This run uses the ASAP7 PDK with modified .lib files. The gates' delay, capacitance and power values were changed, so the results differ from those of the original ASAP7. The other PDK files (.lef, .gds, wire RC) are unchanged.

[src/rtl/lu_share_arbiter_if.sv]
// Bundles the two requester channels, the shared logic-unit channel and the response channel.
interface lu_share_arbiter_if #(
    parameter int N     = 2,
    parameter int CNT_W = 8
);
    logic             req0_valid;
    logic             req0_ready;
    logic [N-1:0]     req0_c;
    logic [N-1:0]     req0_d;
    logic [1:0]       req0_op;

    logic             req1_valid;
    logic             req1_ready;
    logic [N-1:0]     req1_c;
    logic [N-1:0]     req1_d;
    logic [1:0]       req1_op;

    logic [N-1:0]     lu_c;
    logic [N-1:0]     lu_d;
    logic [1:0]       lu_op;
    logic [N-1:0]     lu_f;

    logic             rsp_valid;
    logic             rsp_ready;
    logic [N-1:0]     rsp_f;
    logic             rsp_id;
    logic [CNT_W-1:0] done_cnt;

    modport slave (
        input  req0_valid, req0_c, req0_d, req0_op,
        output req0_ready,
        input  req1_valid, req1_c, req1_d, req1_op,
        output req1_ready,
        output lu_c, lu_d, lu_op,
        input  lu_f,
        output rsp_valid, rsp_f, rsp_id, done_cnt,
        input  rsp_ready
    );

    modport master (
        output req0_valid, req0_c, req0_d, req0_op,
        input  req0_ready,
        output req1_valid, req1_c, req1_d, req1_op,
        input  req1_ready,
        input  lu_c, lu_d, lu_op,
        output lu_f,
        input  rsp_valid, rsp_f, rsp_id, done_cnt,
        output rsp_ready
    );
endinterface

[src/rtl/lu_share_arbiter.sv]
// Round-robin share of one combinational logic unit between two requesters.
// Response valid two edges after acceptance; both requesters are blocked until the response handshakes.
module lu_share_arbiter #(
    parameter int N     = 2,
    parameter int CNT_W = 8
) (
    input logic                clk,
    input logic                rst,
    lu_share_arbiter_if.slave  bus
);

    typedef enum logic [1:0] {IDLE, EXEC, RESP} state_t;

    state_t           state;
    state_t           state_nx;
    logic             last_grant;
    logic             grant;
    logic             any_vld;
    logic [N-1:0]     c_q;
    logic [N-1:0]     d_q;
    logic [1:0]       op_q;
    logic [N-1:0]     rsp_f_q;
    logic             rsp_id_q;
    logic [CNT_W-1:0] done_q;

    // With both pending, the requester that did not win last time takes the grant.
    assign any_vld = bus.req0_valid | bus.req1_valid;
    assign grant   = (bus.req0_valid && bus.req1_valid) ? ~last_grant : bus.req1_valid;

    always_ff @(posedge clk or posedge rst) begin
        if (rst) begin
            state <= IDLE;
        end else begin
            state <= state_nx;
        end
    end

    always_comb begin
        state_nx = state;
        case (state)
            IDLE:    if (any_vld)       state_nx = EXEC;
            EXEC:                       state_nx = RESP;
            RESP:    if (bus.rsp_ready) state_nx = IDLE;
            default:                    state_nx = IDLE;
        endcase
    end

    always_comb begin
        bus.req0_ready = 1'b0;
        bus.req1_ready = 1'b0;
        bus.lu_c       = '0;
        bus.lu_d       = '0;
        bus.lu_op      = '0;
        bus.rsp_valid  = 1'b0;
        case (state)
            IDLE: begin
                if (!rst && any_vld) begin
                    bus.req0_ready = ~grant;
                    bus.req1_ready = grant;
                end
            end
            EXEC: begin
                bus.lu_c  = c_q;
                bus.lu_d  = d_q;
                bus.lu_op = op_q;
            end
            RESP: begin
                bus.lu_c      = c_q;
                bus.lu_d      = d_q;
                bus.lu_op     = op_q;
                bus.rsp_valid = 1'b1;
            end
            default: ;
        endcase
    end

    always_ff @(posedge clk or posedge rst) begin
        if (rst) begin
            last_grant <= 1'b1;
            c_q        <= '0;
            d_q        <= '0;
            op_q       <= '0;
            rsp_f_q    <= '0;
            rsp_id_q   <= 1'b0;
            done_q     <= '0;
        end else begin
            if (state == IDLE && any_vld) begin
                c_q        <= grant ? bus.req1_c  : bus.req0_c;
                d_q        <= grant ? bus.req1_d  : bus.req0_d;
                op_q       <= grant ? bus.req1_op : bus.req0_op;
                rsp_id_q   <= grant;
                last_grant <= grant;
            end
            if (state == EXEC) begin
                rsp_f_q <= bus.lu_f;
            end
            if (state == RESP && bus.rsp_ready && done_q != '1) begin
                done_q <= done_q + 1'b1;
            end
        end
    end

    assign bus.rsp_f    = rsp_f_q;
    assign bus.rsp_id   = rsp_id_q;
    assign bus.done_cnt = done_q;

endmodule

[src/flat_wrapper.sv]
// flat-port wrapper written by rule: the top's interface ports become plain ports
module lu_share_arbiter_flat 
#(
    parameter int N     = 2,
    parameter int CNT_W = 8
)
  (clk, rst, bus_req0_valid, bus_req0_c, bus_req0_d, bus_req0_op, bus_req0_ready, bus_req1_valid, bus_req1_c, bus_req1_d, bus_req1_op, bus_req1_ready, bus_lu_c, bus_lu_d, bus_lu_op, bus_lu_f, bus_rsp_valid, bus_rsp_f, bus_rsp_id, bus_done_cnt, bus_rsp_ready);
  lu_share_arbiter_if #(.N(N), .CNT_W(CNT_W)) bus_i ();
  input logic clk;
  input logic rst;
  input wire logic [$bits(bus_i.req0_valid)-1:0] bus_req0_valid;
  input wire logic [$bits(bus_i.req0_c)-1:0] bus_req0_c;
  input wire logic [$bits(bus_i.req0_d)-1:0] bus_req0_d;
  input wire logic [$bits(bus_i.req0_op)-1:0] bus_req0_op;
  output wire logic [$bits(bus_i.req0_ready)-1:0] bus_req0_ready;
  input wire logic [$bits(bus_i.req1_valid)-1:0] bus_req1_valid;
  input wire logic [$bits(bus_i.req1_c)-1:0] bus_req1_c;
  input wire logic [$bits(bus_i.req1_d)-1:0] bus_req1_d;
  input wire logic [$bits(bus_i.req1_op)-1:0] bus_req1_op;
  output wire logic [$bits(bus_i.req1_ready)-1:0] bus_req1_ready;
  output wire logic [$bits(bus_i.lu_c)-1:0] bus_lu_c;
  output wire logic [$bits(bus_i.lu_d)-1:0] bus_lu_d;
  output wire logic [$bits(bus_i.lu_op)-1:0] bus_lu_op;
  input wire logic [$bits(bus_i.lu_f)-1:0] bus_lu_f;
  output wire logic [$bits(bus_i.rsp_valid)-1:0] bus_rsp_valid;
  output wire logic [$bits(bus_i.rsp_f)-1:0] bus_rsp_f;
  output wire logic [$bits(bus_i.rsp_id)-1:0] bus_rsp_id;
  output wire logic [$bits(bus_i.done_cnt)-1:0] bus_done_cnt;
  input wire logic [$bits(bus_i.rsp_ready)-1:0] bus_rsp_ready;
  assign bus_i.req0_valid = bus_req0_valid;
  assign bus_i.req0_c = bus_req0_c;
  assign bus_i.req0_d = bus_req0_d;
  assign bus_i.req0_op = bus_req0_op;
  assign bus_req0_ready = bus_i.req0_ready;
  assign bus_i.req1_valid = bus_req1_valid;
  assign bus_i.req1_c = bus_req1_c;
  assign bus_i.req1_d = bus_req1_d;
  assign bus_i.req1_op = bus_req1_op;
  assign bus_req1_ready = bus_i.req1_ready;
  assign bus_lu_c = bus_i.lu_c;
  assign bus_lu_d = bus_i.lu_d;
  assign bus_lu_op = bus_i.lu_op;
  assign bus_i.lu_f = bus_lu_f;
  assign bus_rsp_valid = bus_i.rsp_valid;
  assign bus_rsp_f = bus_i.rsp_f;
  assign bus_rsp_id = bus_i.rsp_id;
  assign bus_done_cnt = bus_i.done_cnt;
  assign bus_i.rsp_ready = bus_rsp_ready;
  lu_share_arbiter #(.N(N), .CNT_W(CNT_W)) u_core (.clk(clk), .rst(rst), .bus(bus_i));
endmodule
[config.mk]
export PLATFORM = asap7
export DESIGN_NAME = lu_share_arbiter_flat
export DESIGN_NICKNAME = d
export VERILOG_FILES = /design/src/rtl/lu_share_arbiter_if.sv /design/src/rtl/lu_share_arbiter.sv /design/src/flat_wrapper.sv
export SDC_FILE = /design/constraint.sdc
export NUM_CORES = 1
export LEC_CHECK = 0
export BC_NLDM_LIB_FILES = /design/modified/asap7sc7p5t_AO_RVT_FF_nldm_211120.lib /design/modified/asap7sc7p5t_INVBUF_RVT_FF_nldm_220122.lib /design/modified/asap7sc7p5t_OA_RVT_FF_nldm_211120.lib /design/modified/asap7sc7p5t_SIMPLE_RVT_FF_nldm_211120.lib /design/modified/asap7sc7p5t_SEQ_RVT_FF_nldm_220123.lib
export CAP_MARGIN = 15
export CORE_MARGIN = 1.2
export CORE_UTILIZATION = 45
export CORNER = BC
export CTS_BUF_LIST = BUFx2_ASAP7_75t_R BUFx4_ASAP7_75t_R BUFx8_ASAP7_75t_R
export DETAILED_ROUTE_END_ITERATION = 16
export DONT_BUFFER_PORTS = 1
export PLACE_DENSITY = 0.7
export SLEW_MARGIN = 20
export SYNTH_ARGS = -nofsm -noshare
export SYNTH_HDL_FRONTEND = slang
export SYNTH_SLANG_ARGS = --single-unit
[constraint.sdc]
# times in ps, capacitances in fF
create_clock -name clk -period 190 [get_ports clk]
set_input_delay 38 -clock clk [delete_from_list [all_inputs] [get_ports clk]]
set_output_delay 38 -clock clk [all_outputs]
set_load 0.5 [all_outputs]
[asap7_excerpts/config.mk]
# Some lines of asap7/config.mk
# A value set with ?= is a default, which the design's own settings replace.
export DONT_USE_CELLS          = *x1p*_ASAP7* *xp*_ASAP7*
export DONT_USE_CELLS          += SDF* ICG*
export MIN_ROUTING_LAYER       ?= M2
export MIN_CLK_ROUTING_LAYER   ?= M4
export MAX_ROUTING_LAYER       ?= M7
[asap7_excerpts/tech.lef]
# Some lines of asap7/lef/asap7_tech_1x_201209.lef
LAYER M1
  TYPE ROUTING ;
  DIRECTION VERTICAL ;
  PITCH 0.036 ;
  WIDTH 0.018 ;
END M1
LAYER M2
  TYPE ROUTING ;
  DIRECTION HORIZONTAL ;
  WIDTH 0.018 ;
  PITCH 0.045 0.036 ;
END M2
LAYER M3
  TYPE ROUTING ;
  DIRECTION VERTICAL ;
  PITCH 0.036 ;
  WIDTH 0.018 ;
END M3
LAYER M4
  TYPE ROUTING ;
  DIRECTION HORIZONTAL ;
  PITCH 0.048 ;
  WIDTH 0.024 ;
END M4
LAYER M5
  TYPE ROUTING ;
  DIRECTION VERTICAL ;
  PITCH 0.048 ;
  WIDTH 0.024 ;
END M5
LAYER M6
  TYPE ROUTING ;
  DIRECTION HORIZONTAL ;
  PITCH 0.064 ;
  WIDTH 0.032 ;
END M6
LAYER M7
  TYPE ROUTING ;
  DIRECTION VERTICAL ;
  PITCH 0.064 ;
  WIDTH 0.032 ;
  TYPE ROUTING ;
  DIRECTION VERTICAL ;
END M7
# Some lines of asap7/lef/asap7sc7p5t_28_R_1x_220121a.lef
SITE asap7sc7p5t
  CLASS CORE ;
  SIZE 0.054 BY 0.270 ;
END asap7sc7p5t
[asap7_excerpts/setRC.tcl]
# Some lines of asap7/setRC.tcl
# Resistance in kohm and capacitance in fF, per um of wire. Final timing uses extracted values instead.
set_layer_rc -layer M2 -resistance 4.62311E-02 -capacitance 1.84542E-01
set_layer_rc -layer M3 -resistance 3.63251E-02 -capacitance 1.53955E-01
set_layer_rc -layer M4 -resistance 2.03083E-02 -capacitance 1.89434E-01
set_layer_rc -layer M5 -resistance 1.93005E-02 -capacitance 1.71593E-01
set_layer_rc -layer M6 -resistance 1.18619E-02 -capacitance 1.76146E-01
set_layer_rc -layer M7 -resistance 1.25311E-02 -capacitance 1.47030E-01
set_wire_rc -signal -resistance 3.23151E-02 -capacitance 1.73323E-01
set_wire_rc -clock -resistance 5.13971E-02 -capacitance 1.44549E-01
[asap7_excerpts/modified/cells.lib]
/* modified .lib (not the original values) */
/* An excerpt, not the whole library; the values are the modified ones that the flow read. It holds,
   for a selection of cell families, the type with the most total area after synthesis of run 1. It
   also covers part of the worst setup path after synthesis of run 1. Some of that path's arcs have
   their delay table, with only the index points near the path's slews and loads. Further tables are
   examples, with their first few index points only. All files have the units and conditions of the
   first. Everything else is left out. */
/* /design/modified/asap7sc7p5t_AO_RVT_FF_nldm_211120.lib (modified) */
library (asap7sc7p5t_AO_RVT_FF_nldm_211120) {
  delay_model : table_lookup;
  capacitive_load_unit (1,ff);
  leakage_power_unit : "1pW";
  time_unit : "1ps";
  voltage_unit : "1V";
  input_threshold_pct_fall : 50;
  input_threshold_pct_rise : 50;
  nom_voltage : 0.77;
  output_threshold_pct_fall : 50;
  output_threshold_pct_rise : 50;
  slew_lower_threshold_pct_fall : 10;
  slew_lower_threshold_pct_rise : 10;
  slew_upper_threshold_pct_fall : 90;
  slew_upper_threshold_pct_rise : 90;
  lu_table_template (delay_template_7x7_x1) {
    variable_1 : input_net_transition;
    variable_2 : total_output_net_capacitance;
  }
  power_lut_template (power_template_7x7_x1) {
    variable_1 : input_transition_time;
    variable_2 : total_output_net_capacitance;
  }
  cell (AOI21x1_ASAP7_75t_R) {
    area : 0.11664;
    leakage_power () {
      value : 50.0914;
    }
    pin (Y) {
      direction : output;
      function : "(!A1 * !B) + (!A2 * !B)";
      timing () {
        related_pin : "A1";
        timing_sense : negative_unate;
        timing_type : combinational;
        cell_rise (delay_template_7x7_x1) {
          index_1 ("5, 10");
          index_2 ("0.36, 0.72, 1.44");
          values ( \
            "4.65515, 5.46341, 7.00343", \
            "5.38851, 6.28705, 7.85374" \
          );
        }
      }
      internal_power () {
        related_pin : "B";
        when : "(!A1 * !A2)";
        rise_power (power_template_7x7_x1) {
          index_1 ("5, 10, 20");
          index_2 ("0.36, 0.72, 1.44");
          values ( \
            "0.220864, 0.224116, 0.227495", \
            "0.217147, 0.218951, 0.222134", \
            "0.220034, 0.220679, 0.221837" \
          );
        }
      }
    }
    pin (A1) {
      direction : input;
      capacitance : 1.1902;
      rise_capacitance : 1.17435;
      fall_capacitance : 1.1902;
    }
    pin (A2) {
      direction : input;
      capacitance : 1.04618;
      rise_capacitance : 1.04529;
      fall_capacitance : 1.04618;
    }
    pin (B) {
      direction : input;
      capacitance : 1.19196;
      rise_capacitance : 1.19196;
      fall_capacitance : 1.18956;
    }
  }
}
/* /design/modified/asap7sc7p5t_INVBUF_RVT_FF_nldm_220122.lib (modified) */
library (asap7sc7p5t_INVBUF_RVT_FF_nldm_211120) {
  lu_table_template (delay_template_7x7_x1) {
    variable_1 : input_net_transition;
    variable_2 : total_output_net_capacitance;
  }
  cell (BUFx3_ASAP7_75t_R) {
    area : 0.08748;
    leakage_power () {
      value : 52.186;
    }
    pin (Y) {
      direction : output;
      function : "A";
      timing () {
        related_pin : "A";
        timing_sense : positive_unate;
        timing_type : combinational;
        cell_fall (delay_template_7x7_x1) {
          index_1 ("10, 20");
          index_2 ("5.76, 11.52");
          values ( \
            "21.3703, 27.0338", \
            "25.0113, 30.6899" \
          );
        }
      }
    }
    pin (A) {
      direction : input;
      capacitance : 0.977853;
      rise_capacitance : 0.977646;
      fall_capacitance : 0.977853;
    }
  }
  cell (INVx1_ASAP7_75t_R) {
    area : 0.04374;
    leakage_power () {
      value : 15.0035;
    }
    pin (Y) {
      direction : output;
      function : "!A";
      timing () {
        related_pin : "A";
        timing_sense : negative_unate;
        timing_type : combinational;
        cell_rise (delay_template_7x7_x1) {
          index_1 ("5, 10");
          index_2 ("0.72, 1.44, 2.88");
          values ( \
            "6.07471, 8.38454, 12.9075", \
            "7.80342, 10.3514, 14.8541" \
          );
        }
      }
    }
    pin (A) {
      direction : input;
      capacitance : 0.902505;
      rise_capacitance : 0.902455;
      fall_capacitance : 0.902505;
    }
  }
}
/* /design/modified/asap7sc7p5t_OA_RVT_FF_nldm_211120.lib (modified) */
library (asap7sc7p5t_OA_RVT_FF_nldm_211120) {
  lu_table_template (delay_template_7x7_x1) {
    variable_1 : input_net_transition;
    variable_2 : total_output_net_capacitance;
  }
  cell (OA211x2_ASAP7_75t_R) {
    area : 0.11664;
    leakage_power () {
      value : 63.7246;
    }
    pin (Y) {
      direction : output;
      function : "(A1 * B * C) + (A2 * B * C)";
      timing () {
        related_pin : "A1";
        timing_sense : positive_unate;
        timing_type : combinational;
        cell_rise (delay_template_7x7_x1) {
          index_1 ("5, 10, 20");
          index_2 ("1.44, 2.88, 5.76");
          values ( \
            "22.8436, 26.2473, 31.869", \
            "24.5189, 27.8096, 33.4583", \
            "27.7443, 31.1149, 36.7424" \
          );
        }
      }
    }
    pin (A1) {
      direction : input;
      capacitance : 0.725162;
      rise_capacitance : 0.719096;
      fall_capacitance : 0.725162;
    }
    pin (A2) {
      direction : input;
      capacitance : 0.764361;
      rise_capacitance : 0.76389;
      fall_capacitance : 0.764361;
    }
    pin (B) {
      direction : input;
      capacitance : 0.585603;
      rise_capacitance : 0.585603;
      fall_capacitance : 0.57659;
    }
    pin (C) {
      direction : input;
      capacitance : 0.59933;
      rise_capacitance : 0.59933;
      fall_capacitance : 0.58845;
    }
  }
}
/* /design/modified/asap7sc7p5t_SIMPLE_RVT_FF_nldm_211120.lib (modified) */
library (asap7sc7p5t_SIMPLE_RVT_FF_nldm_250407) {
  lu_table_template (delay_template_7x7) {
    variable_1 : input_net_transition;
    variable_2 : total_output_net_capacitance;
  }
  power_lut_template (power_template_7x7) {
    variable_1 : input_transition_time;
    variable_2 : total_output_net_capacitance;
  }
  cell (AND2x2_ASAP7_75t_R) {
    area : 0.08748;
    cell_leakage_power : 33.8141;
    leakage_power () {
      value : 33.8141;
    }
    pin (Y) {
      direction : output;
      function : "(A * B)";
      timing () {
        related_pin : "A";
        timing_sense : positive_unate;
        timing_type : combinational;
        cell_rise (delay_template_7x7) {
          index_1 ("5, 10");
          index_2 ("1.44, 2.88, 5.76");
          values ( \
            "14.953, 17.5134, 21.9301", \
            "15.9511, 18.509, 22.9199" \
          );
        }
      }
    }
    pin (A) {
      direction : input;
      capacitance : 0.531595;
      rise_capacitance : 0.531595;
      fall_capacitance : 0.520982;
    }
    pin (B) {
      direction : input;
      capacitance : 0.54239;
      rise_capacitance : 0.541571;
      fall_capacitance : 0.54239;
    }
  }
  cell (NAND2x1_ASAP7_75t_R) {
    area : 0.08748;
    cell_leakage_power : 46.7346;
    leakage_power () {
      value : 46.7346;
    }
    pin (Y) {
      direction : output;
      function : "(!A) + (!B)";
      timing () {
        related_pin : "A";
        timing_sense : negative_unate;
        timing_type : combinational;
        cell_rise (delay_template_7x7) {
          index_1 ("5, 10");
          index_2 ("0.72, 1.44");
          values ( \
            "5.58356, 7.02518", \
            "6.76367, 8.2139" \
          );
        }
      }
    }
    pin (A) {
      direction : input;
      capacitance : 1.48899;
      rise_capacitance : 1.48899;
      fall_capacitance : 1.44253;
    }
    pin (B) {
      direction : input;
      capacitance : 1.49116;
      rise_capacitance : 1.48894;
      fall_capacitance : 1.49116;
    }
  }
  cell (NOR2x1_ASAP7_75t_R) {
    area : 0.08748;
    cell_leakage_power : 18.8079;
    leakage_power () {
      value : 18.8079;
    }
    pin (Y) {
      direction : output;
      function : "(!A * !B)";
      timing () {
        related_pin : "A";
        timing_sense : negative_unate;
        timing_type : combinational;
        cell_rise (delay_template_7x7) {
          index_1 ("5, 10");
          index_2 ("0.72, 1.44, 2.88");
          values ( \
            "6.10934, 7.81028, 11.1371", \
            "7.20671, 8.96194, 12.3054" \
          );
        }
      }
      internal_power () {
        related_pin : "B";
        rise_power (power_template_7x7) {
          index_1 ("5, 10");
          index_2 ("0.72, 1.44, 2.88");
          values ( \
            "0.425427, 0.435259, 0.443166", \
            "0.414496, 0.42265, 0.433394" \
          );
        }
      }
    }
    pin (A) {
      direction : input;
      capacitance : 1.39448;
      rise_capacitance : 1.34752;
      fall_capacitance : 1.39448;
    }
    pin (B) {
      direction : input;
      capacitance : 1.41336;
      rise_capacitance : 1.41336;
      fall_capacitance : 1.41085;
    }
  }
  cell (OR3x1_ASAP7_75t_R) {
    area : 0.08748;
    cell_leakage_power : 26.2104;
    leakage_power () {
      value : 26.2104;
    }
    pin (Y) {
      direction : output;
      function : "(A) + (B) + (C)";
    }
    pin (A) {
      direction : input;
      capacitance : 0.810582;
      rise_capacitance : 0.810582;
      fall_capacitance : 0.809059;
    }
    pin (B) {
      direction : input;
      capacitance : 0.760352;
      rise_capacitance : 0.74581;
      fall_capacitance : 0.760352;
    }
    pin (C) {
      direction : input;
      capacitance : 0.801372;
      rise_capacitance : 0.785122;
      fall_capacitance : 0.801372;
    }
  }
  cell (OR5x1_ASAP7_75t_R) {
    area : 0.11664;
    pin (Y) {
      direction : output;
      function : "(A) + (B) + (C) + (D) + (E)";
      timing () {
        related_pin : "E";
        timing_sense : positive_unate;
        timing_type : combinational;
        cell_fall (delay_template_7x7) {
          index_1 ("5, 10, 20");
          index_2 ("0.72, 1.44");
          values ( \
            "36.5496, 40.2327", \
            "37.5189, 41.1929", \
            "39.206, 42.8829" \
          );
        }
      }
    }
    pin (A) {
      direction : input;
      capacitance : 0.703502;
      rise_capacitance : 0.703502;
      fall_capacitance : 0.701141;
    }
    pin (B) {
      direction : input;
      capacitance : 0.647873;
      rise_capacitance : 0.633744;
      fall_capacitance : 0.647873;
    }
    pin (C) {
      direction : input;
      capacitance : 0.645388;
      rise_capacitance : 0.630573;
      fall_capacitance : 0.645388;
    }
    pin (D) {
      direction : input;
      capacitance : 0.645891;
      rise_capacitance : 0.629926;
      fall_capacitance : 0.645891;
    }
    pin (E) {
      direction : input;
      capacitance : 0.696445;
      rise_capacitance : 0.679463;
      fall_capacitance : 0.696445;
    }
  }
  cell (TIEHIx1_ASAP7_75t_R) {
    area : 0.04374;
    cell_leakage_power : 0.544853;
    leakage_power () {
      value : 0.544853;
    }
    pin (H) {
      direction : output;
      function : "1";
    }
  }
  cell (XNOR2x1_ASAP7_75t_R) {
    area : 0.17496;
    pin (Y) {
      direction : output;
      function : "(A * B) + (!A * !B)";
      timing () {
        related_pin : "B";
        timing_sense : non_unate;
        timing_type : combinational;
        cell_rise (delay_template_7x7) {
          index_1 ("5, 10, 20");
          index_2 ("0.72, 1.44");
          values ( \
            "6.51591, 8.20403", \
            "7.56682, 9.24462", \
            "9.11995, 11.0785" \
          );
        }
      }
    }
    pin (A) {
      direction : input;
      capacitance : 1.89978;
      rise_capacitance : 1.84934;
      fall_capacitance : 1.89978;
    }
    pin (B) {
      direction : input;
      capacitance : 1.92014;
      rise_capacitance : 1.90399;
      fall_capacitance : 1.92014;
    }
  }
  cell (XNOR2x2_ASAP7_75t_R) {
    area : 0.16038;
    cell_leakage_power : 58.6587;
    leakage_power () {
      value : 58.6587;
    }
    pin (Y) {
      direction : output;
      function : "(A * B) + (!A * !B)";
    }
    pin (A) {
      direction : input;
      capacitance : 1.22293;
      rise_capacitance : 1.21569;
      fall_capacitance : 1.22293;
    }
    pin (B) {
      direction : input;
      capacitance : 1.1462;
      rise_capacitance : 1.1462;
      fall_capacitance : 1.03759;
    }
  }
}
/* /design/modified/asap7sc7p5t_SEQ_RVT_FF_nldm_220123.lib (modified) */
library (asap7sc7p5t_SEQ_RVT_FF_nldm_220123) {
  lu_table_template (delay_template_7x7) {
    variable_1 : input_net_transition;
    variable_2 : total_output_net_capacitance;
  }
  power_lut_template (passive_power_template_7x1) {
    variable_1 : input_transition_time;
  }
  cell (DFFASRHQNx1_ASAP7_75t_R) {
    area : 0.37908;
    leakage_power () {
      value : 68.6416;
    }
    pin (QN) {
      direction : output;
      function : "IQN";
      timing () {
        related_pin : "CLK";
        timing_sense : non_unate;
        timing_type : rising_edge;
        cell_fall (delay_template_7x7) {
          index_1 ("5, 10");
          index_2 ("5.76, 11.52");
          values ( \
            "56.3899, 71.9257", \
            "57.9249, 73.4601" \
          );
        }
      }
    }
    pin (CLK) {
      direction : input;
      capacitance : 0.533341;
      rise_capacitance : 0.533341;
      fall_capacitance : 0.533135;
      internal_power () {
        when : "(!D * !RESETN * !SETN * !QN)";
        rise_power (passive_power_template_7x1) {
          index_1 ("5, 10, 20");
          values ( \
            "0.28098, 0.276914, 0.272976" \
          );
        }
      }
    }
    pin (D) {
      direction : input;
      capacitance : 0.660835;
      rise_capacitance : 0.660835;
      fall_capacitance : 0.657742;
    }
    pin (RESETN) {
      direction : input;
      capacitance : 0.851084;
      rise_capacitance : 0.851084;
      fall_capacitance : 0.848321;
    }
    pin (SETN) {
      direction : input;
      capacitance : 1.23433;
      rise_capacitance : 1.23184;
      fall_capacitance : 1.23433;
    }
    ff (IQN,IQNN) {
      clear : "!SETN";
      clocked_on : "CLK";
      next_state : "!D";
      preset : "!RESETN";
    }
  }
}
Results with the modified .lib:
# == Word level (Yosys, flattened, before mapping) ==
# Index checks and enable logic that the tools add are counted.
# op_classes
addsub,1
n_eq_ne,5
n_mux,15
n_bitwise,3
reduce_logical,9
# ops
cell,n
$mux 2,8
$add 8x1->8 const B,1
$ne 8x8->1 const B,1
$mux 1,6
$pmux 2 s3,1
$logic_and 1x1->1,5
$eq 2x1->1 const B,1
$eq 2x2->1 const B,1
$logic_not 2->1,1
$ne 2x1->1 const B,1
$ne 2x2->1 const B,1
$not 1->1,2
$reduce_and 2->1,1
$reduce_or 2->1,1
$logic_not 1->1,1
$or 1x1->1,1
# totals
ff_bits,20
out_inout_bits,20
wordCells,41

# == Longest topological paths before layout ==
# Gate-level depths: netlist of run 1.
# logic_depth
depth_word,5
depth_mapped,6
mapped_depth_nobuf,4

# == Worst setup path before layout of run 1 ==
# OpenSTA, ideal clock, no wires.
# synth_timing
path_kind,reg2reg
startpoint,"register u_core.done_q[0], in the netlist u_core.bus.done_cnt[0]"
endpoint,"register u_core.done_q[5], in the netlist u_core.bus.done_cnt[5]"
t_arrival_ps,202.4
path_slack_ps,-27.5
path_stages_with_launch,6
period_less_slack_ps,217.5
path_cell_list,DFFASRHQNx1 > OR3x2 > OR5x1 > BUFx3 > OR3x2 > XNOR2x1
# synth_between
elab_chain_cells,2
elab_cells_between_ends,3
# synth_rtl
element,line_no,rtl
from (decl),lu_share_arbiter.sv:24,logic [CNT_W-1:0] done_q;
from (signal assigned),lu_share_arbiter.sv:98,done_q <= done_q + 1'b1;
"parallel branches: the longest is 2 deep, another holds $add 8x1->8",--,
# Parallel ways; which one is timed is not known.
# A chain may end at the register's enable or synchronous reset.

# == Worst setup path in the final report of run 1 ==
# layout_timing
startpoint,register u_core.state[0]
endpoint,output port bus_req1_ready
# layout_between
elab_chain_cells,2
# layout_rtl
element,line_no,rtl
from (decl),lu_share_arbiter.sv:14,state_t state;
from (signal assigned),lu_share_arbiter.sv:34,state <= state_nx;
$logic_not 2->1,lu_share_arbiter.sv:55,case (state)
$mux 1,lu_share_arbiter.sv:55,
to (decl),flat_wrapper.sv:20,output wire logic [$bits(bus_i.req1_ready)-1:0] bus_req1_ready;
# No other way between the ends.

# == The excerpt's cells in the synthesized netlist of run 1 ==
# synth_cell_usage
cell_type,n,area_um2
DFFASRHQNx1,20,7.582
AOI21x1,10,1.166
NOR2x1,11,0.962
INVx1,20,0.875
OA211x2,6,0.700
OR3x1,5,0.437
NAND2x1,4,0.350
XNOR2x2,2,0.321
AND2x2,2,0.175
BUFx3,2,0.175
XNOR2x1,1,0.175
OR5x1,1,0.117
TIEHIx1,1,0.044
other types (11),27,3.193
all cells,112,16.271

# == Cell delays on the worst setup path before layout of run 1 ==
# OpenSTA, ideal clock, no wires.
# synth_path_start
path_kind,reg2reg
launch_clk_at_ps,0.0
# synth_arcs
cell_type,pins,edges,in_slew_ps,load_cap_fF,cell_delay_ps
DFFASRHQNx1,CLK->QN,rise->fall,0.0,5.92,55.3
OR3x2,B->Y,fall->fall,41.2,3.72,41.7
OR5x1,E->Y,fall->fall,19.2,0.98,40.4
BUFx3,A->Y,fall->fall,15.3,6.24,23.8
OR3x2,C->Y,fall->fall,16.1,2.46,33.0
XNOR2x1,B->Y,fall->rise,15.4,0.66,8.3
# synth_path_end
t_arrival_ps,202.4
t_required_ps,174.8
path_slack_ps,-27.5

Results with the modified .lib:
==> flow_summary_export.csv, run 1 <==
group,metric,value,unit
run_status,status,"complete, but fails checks",
run_status,violations,"negative setup slack",
grt,grt_pass1_wl,514,um
cells_and_area,fin_nets,180,
yosys,ys_warn_count,1,
timing,tightest_slew,59.1,ps
cells_and_area,layout-area-overhead-vs-synth,27.3,%
clock_network,insertion_delay,43,ps
critical_path,arrival,179,ps
clock_network,cts_tree,"built",
routing,firstDrtPassIters,2,
yosys,avgSynthCellArea,0.145,um^2
routing,vias_per_cell,5.71,
cells_and_area,seqCellArea,7.58,um^2
timing,min_period,217,ps
yosys,yosysSeqAreaShare,0.466,
timing,worst_slack,-27.3,ps
clock_network,htreeDepth,1,
critical_path,cpPeakStageDelay,49,ps
timing,max_slew_margin,0.815,
cells_and_area,postLayoutCoreUtil,0.615,
yosys,synth-xor-area-share,0.0305,
grt,grt_usage,0.0569,
yosys,synthFlopType,"DFFASRHQNx1",
yosys,synth_seq_cells,20,
routing,postRouteWirelength,306,um
critical_path,path_class,"reg2out",
die,die-area,70.8,um^2
power,p_leak,0.00409,uW
cells_and_area,drive_above_1_share,0.319,
routing,routedWlPerCell,1.51,um
die,die_w,8.41,um
routing,drc,0,
placed_design,dpl.hpwl,241,um
power,vdd_ir_drop_max,0.00883,V
timing,fmax,4.60,GHz
power,powerDensity,40700,mW/mm^2
placed_design,portBuffers,0,
yosys,synthAdderAreaFrac,0,
critical_path,regToRegSetupSlack,3,ps
hold_path,holdCritPathClass,"in2reg",
cells_and_area,final_cell_mix,"20 x INVx1, 20 x DFFASRHQNx1, 20 x TIEHIx1",
clock_network,cts_made_buffers,3,
critical_path,crit_path_cell_trace,"BUFx3, AND2x4, OAI21x1, OR3x1, INVx1",
yosys,synth-simple-area-share,0.176,
grt,grt_max_degree,21,
cells_and_area,n_antenna_cell,0,
placed_design,gp_congestion,0.526,
run,drv_cap,0,
yosys,synthArstFlopShare,1.00,
yosys,synth_compound_area_frac,0.252,
die,row_count,21,
timing,tns,-163,ps
clock_network,cts-root-buf,"BUFx2",
timing,rsz0062_at_grt,"yes",
critical_path,crit_path_end_kind,"output pin",
timing,fin_worst_skew,4.68,ps
routing,drt_iter0_drc,18,
yosys,syn_area,16.3,um^2
routing,drtAntennaViolNets,0,
cells_and_area,nFillCells,172,
placed_design,pre_cts_slack,-3.05,ps
clock_network,cts.clk_slew.worst_paths,33,ps
clock_network,cts_sinks,20,
timing,finalCritPeriodShare,1.14,
critical_path,crit_slowest_cell,"DFFASRHQNx1",
die,fp.dieH,8.41,um
routing,routed-via-count,1154,
critical_path,worstPathRequired,152,ps
grt,grt_pass1_vias,1197,
yosys,synth_comb_area_leader,"compound AO/OA/AOI/OAI gates",
die,core-area,33.7,um^2
critical_path,cp_max_fo,3,
yosys,syn_inst,112,
timing,setup_viol,8,
critical_path,cp-start-kind,"register",
yosys,ys_types,24,
timing,timing_max_transition_violations_final,0,
die,initial_utilization,0.483,
cells_and_area,multiInputGateArea,7.51,um^2
timing,hold_viol_final,0,
grt,overflow,0,
clock_network,cts.path.max_buffers,2,
die,ios,39,
## registers in the layout, summed over array words and instances, names as in the netlist
signal	flops
u_core.bus.rsp_f	2
u_core.last_grant	1
u_core.state	2
u_core.bus.done_cnt	8
u_core.d_q	2
u_core.op_q	2
u_core.bus.rsp_id	1
u_core.c_q	2
## worst max-delay path, delay by kind of cell, from the launching register on
family	cells	cell delay [ps]
compound gates	1	15
buf+inv	2	28
flops	1	49
simple gates	2	44
## cell families after synthesis
kind of cell / count (synthesis)
AOI/OAI and AO/OA: 33
DFF: 20
xor gates and xnor gates: 3
and+or+nand+nor: 31
other: 1
buffers and inverters: 24
## timing repair
item | CTS | global route
setup buffers | 2 | 1
endpoints found under the hold margin | 11 | 0
hold buffers | 11 | 0
pin swaps | 3 | 2
resized for setup | 1 | 0
endpoints found under the setup margin | 11 | 11
## metrics by stage
| stage | instances | instance area [um^2] | total power (uW) | hold WS, ps |
|---|---|---|---|---|
| CTS | 201 | 20.6 | 841 | 0.938 |
| floorplan | 131 | 17.1 | 631 | 38.1 |
| finish | 202 | 20.7 | 842 | 0.881 |
| detailed placement | 184 | 19.3 | 743 | 39.7 |
| global route | 202 | 20.7 | 882 | 0.224 |
| global placement | 184 | 19.3 | 736 | 39.6 |
## path summary, 6_finish.rpt
path                       cells past startpoint                          startpoint                                 end
setup / recovery                               5         u_core.state[0]$_DFFE_PP0P_                      bus_req1_ready
hold / removal                                 3                      bus_req1_valid       u_core.last_grant$_DFFE_PP1P_
setup reg to reg                               4  u_core.bus.done_cnt[0]$_DFFE_PP0P_  u_core.bus.done_cnt[5]$_DFFE_PP0P_
hold reg to reg                                1          u_core.op_q[0]$_DFFE_PP0P_          u_core.op_q[0]$_DFFE_PP0P_
max in group asynchronous                      2                                 rst       u_core.last_grant$_DFFE_PP1P_
min in group asynchronous                      2                                 rst         u_core.state[0]$_DFFE_PP0P_
## final cells by class
cell class,count,area share
flip-flops and latches,20,0.366
multi-input cells,67,0.362
repair buffers,29,0.115
well taps,42,0.0591
inverters,20,0.0422
tie cells,20,0.0422
clock buffers,3,0.0106
clock inverters,1,0.00281
## power breakdown
group          switching (uW)  internal, uW
combinational             268           192
clock                    53.4          26.9
sequential               69.4           232
## cell usage after synthesis, drive strengths merged, types with 3 or more instances
cell type / number / share of area
INV: 20 / 0.054
AO21: 3 / 0.016
DFFASRHQN: 20 / 0.47
OR3: 8 / 0.046
BUF: 4 / 0.020
AOI21: 10 / 0.072
OA211: 6 / 0.043
OAI21: 3 / 0.022
NOR2: 11 / 0.059
NAND2: 4 / 0.022
AOI211: 6 / 0.065
OA21: 3 / 0.019
XNOR2: 3 / 0.030
## metal layers
metal,vias up,global-route usage,part of all wire,routed length [um]
M7,-,0,0,0
M6,0,0,0,0
M3,87,0.113,0.47,145
M4,25,0.0298,0.13,39
M5,0,0.0324,0.088,27
M1,446,-,-,-
M2,596,0.106,0.30,93
No activity file was read; power rests on OpenSTA's default activity.
==> inputs of run 2 (changes only) <==
ABC_AREA = 1   (was not set)
Results with the modified .lib:
==> flow_summary_export.csv, run 2 <==
group,metric,value,unit
timing,setup_viol,9,
yosys,syn_area,17.7,um^2
yosys,synthArstFlopShare,1.00,
yosys,synthFlopType,"DFFASRHQNx1",
routing,vias_per_cell,5.54,
timing,whs,2.82,ps
grt,overflow,0,
yosys,avgSynthCellArea,0.150,um^2
die,die-area,75.1,um^2
placed_design,dpl.hpwl,261,um
grt,grt_pass1_vias,1170,
die,row_count,22,
yosys,ys_types,24,
run_status,violations,"negative setup slack",
clock_network,cts.clk_slew.worst_paths,31,ps
die,initial_utilization,0.479,
placed_design,placed_cell_area,20.1,um^2
run_status,status,"complete, but fails checks",
cells_and_area,multiInputGateArea,8.60,um^2
grt,grt_pass1_wl,544,um
critical_path,arrival,179,ps
clock_network,cts_made_buffers,3,
die,die_w,8.67,um
timing,min_period,217,ps
yosys,yosysSeqAreaShare,0.429,
cells_and_area,layout-area-overhead-vs-synth,24.9,%
routing,drc,0,
power,p_leak,0.00480,uW
placed_design,portBuffers,0,
power,powerDensity,39800,mW/mm^2
clock_network,cts.path.max_buffers,2,
critical_path,crit_path_end_kind,"output pin",
placed_design,gp_congestion,0.527,
yosys,ys_warn_count,1,
grt,grt_max_degree,21,
routing,routed-via-count,1163,
cells_and_area,nFillCells,182,
clock_network,cts_tree,"built",
timing,rsz0062_at_grt,"yes",
routing,drt_iter0_drc,28,
critical_path,path_class,"reg2out",
critical_path,r2r_cells,8,
critical_path,r2r_start,"u_core.state[0]$_DFFE_PP0P_",
timing,worst_slack,-27.0,ps
routing,firstDrtPassIters,3,
cells_and_area,largest_reg_flops,8,
cells_and_area,seqCellArea,7.58,um^2
cells_and_area,final_cell_mix,"20 x DFFASRHQNx1, 20 x TIEHIx1, 19 x BUFx2",
timing,fin_worst_skew,3.25,ps
die,ios,39,
critical_path,worstPathRequired,152,ps
hold_path,min_from,"bus_rsp_ready",
timing,fmax,4.61,GHz
clock_network,cts_sinks,20,
yosys,syn_inst,118,
timing,timing_max_transition_violations_final,0,
routing,routedWlPerCell,1.60,um
clock_network,cts-root-buf,"BUFx2",
grt,grt_usage,0.0560,
yosys,synth_seq_cells,20,
die,core-area,36.9,um^2
routing,postRouteWirelength,335,um
yosys,synth_top_area_cell,"DFFASRHQNx1",
critical_path,cp-start-kind,"register",
power,vdd_ir_drop_max,0.00932,V
critical_path,reg2reg_to,"u_core.bus.done_cnt[5]$_DFFE_PP0P_",
cells_and_area,drive_above_1_share,0.319,
clock_network,htreeDepth,1,
timing,tightest_slew,56.2,ps
clock_network,insertion_delay,43,ps
hold_path,holdCritPathClass,"in2reg",
yosys,synthTopCellsByCount,"20 x DFFASRHQNx1, 17 x NAND2x1, 15 x AOI21x1, 15 x INVx1, 8 x NOR2x2",
timing,finalCritPeriodShare,1.14,
yosys,synth_top_area_share,0.429,
critical_path,crit_end,"bus_lu_c[0]",
critical_path,regToRegSetupSlack,8,ps
timing,hold_viol_final,0,
run,drv_cap,0,
cells_and_area,fin_nets,186,
yosys,yosysMostFrequentCell,"DFFASRHQNx1",
critical_path,cp_max_fo,6,
critical_path,critical_path.startpoint,"u_core.state[0]$_DFFE_PP0P_",
die,fp.dieH,8.67,um
timing,max_slew_margin,0.825,
cells_and_area,n_antenna_cell,0,
cells_and_area,postLayoutCellArea,22.1,um^2
yosys,synth_area_leaders,"DFFASRHQNx1 43%, AOI21x1 9.9%, NAND2x1 8.4%",
routing,drtAntennaViolNets,0,
## run 2: power by group
group | leakage, uW | switching, uW | total [uW] | internal, uW
sequential | 0.000834 | 91.2 | 308 | 216
combinational | 0.00391 | 320 | 491 | 171
clock | 0.0000597 | 53.0 | 79.3 | 26.3
## run 2: cell type report
type,count,share of cell area
clock buffers,3,0.00991
clock inverters,1,0.00198
inverters,22,0.0555
multi-input cells,73,0.390
flip-flops and latches,20,0.343
well taps,44,0.0581
tie cells,20,0.0396
repair buffers,27,0.102
## run 2: critical path, stage by stage, from the launching register on
cell	delay, ps
DFFASRHQNx1	59
INVx4	17
NOR2x2	11
INVx3	13
NAND2x2	9
INVx6	15
NOR2x2	8
## run 2: logic make-up (layout without fill, tap and decap cells)
group                     Yosys count  after routing  share of synthesized area
xor gates and xnor gates            3              3                     0.0289
and+or+nand+nor                    42             42                      0.260
DFF                                20             20                      0.429
AOI/OAI and AO/OA                  28             28                      0.198
other                               1             20                    0.00248
buffers and inverters              24             53                     0.0817
## run 2: timing repair
action                     CTS  global route
setup buffers                5             0
pin swaps                    1             2
gates resized for setup      2             0
hold endpoints to repair     9             1
hold buffers                15             1
setup endpoints to repair    9             9
## run 2: worst min path at each step
stage / depth (start not counted) / end / slack, ps
6_report: 3 / u_core.bus.done_cnt[2]$_DFFE_PP0P_ / 3
5_1_grt: 3 / u_core.bus.done_cnt[2]$_DFFE_PP0P_ / 2
4_1_cts: 2 / u_core.state[1]$_DFFE_PP0P_ / 2
3_5_place_dp: 1 / u_core.state[1]$_DFFE_PP0P_ / 36
3_3_place_gp: 1 / u_core.state[1]$_DFFE_PP0P_ / 36
2_1_floorplan: 1 / u_core.state[1]$_DFFE_PP0P_ / 34
## run 2: per-layer routing
metal,part of all wire,wire length (um),track usage,up-vias
M4,0.081,27,0.0198,24
M3,0.47,157,0.105,68
M7,0,0,0,-
M5,0.066,22,0.0268,0
M6,0,0,0,0
M1,-,-,-,441
M2,0.38,128,0.122,630
## run 2: stage by stage
stage	utilization	total power (uW)	setup TNS (ps)	setup WS [ps]	std cells
after floorplan	-	698	0	13.5	137
after global placement	0.544	743	0	18.8	185
after detailed placement	0.544	753	0	16.2	185
after CTS	0.596	883	-219	-26.9	209
after global routing	0.598	914	-285	-35.2	210
final	0.598	878	-219	-27.0	210
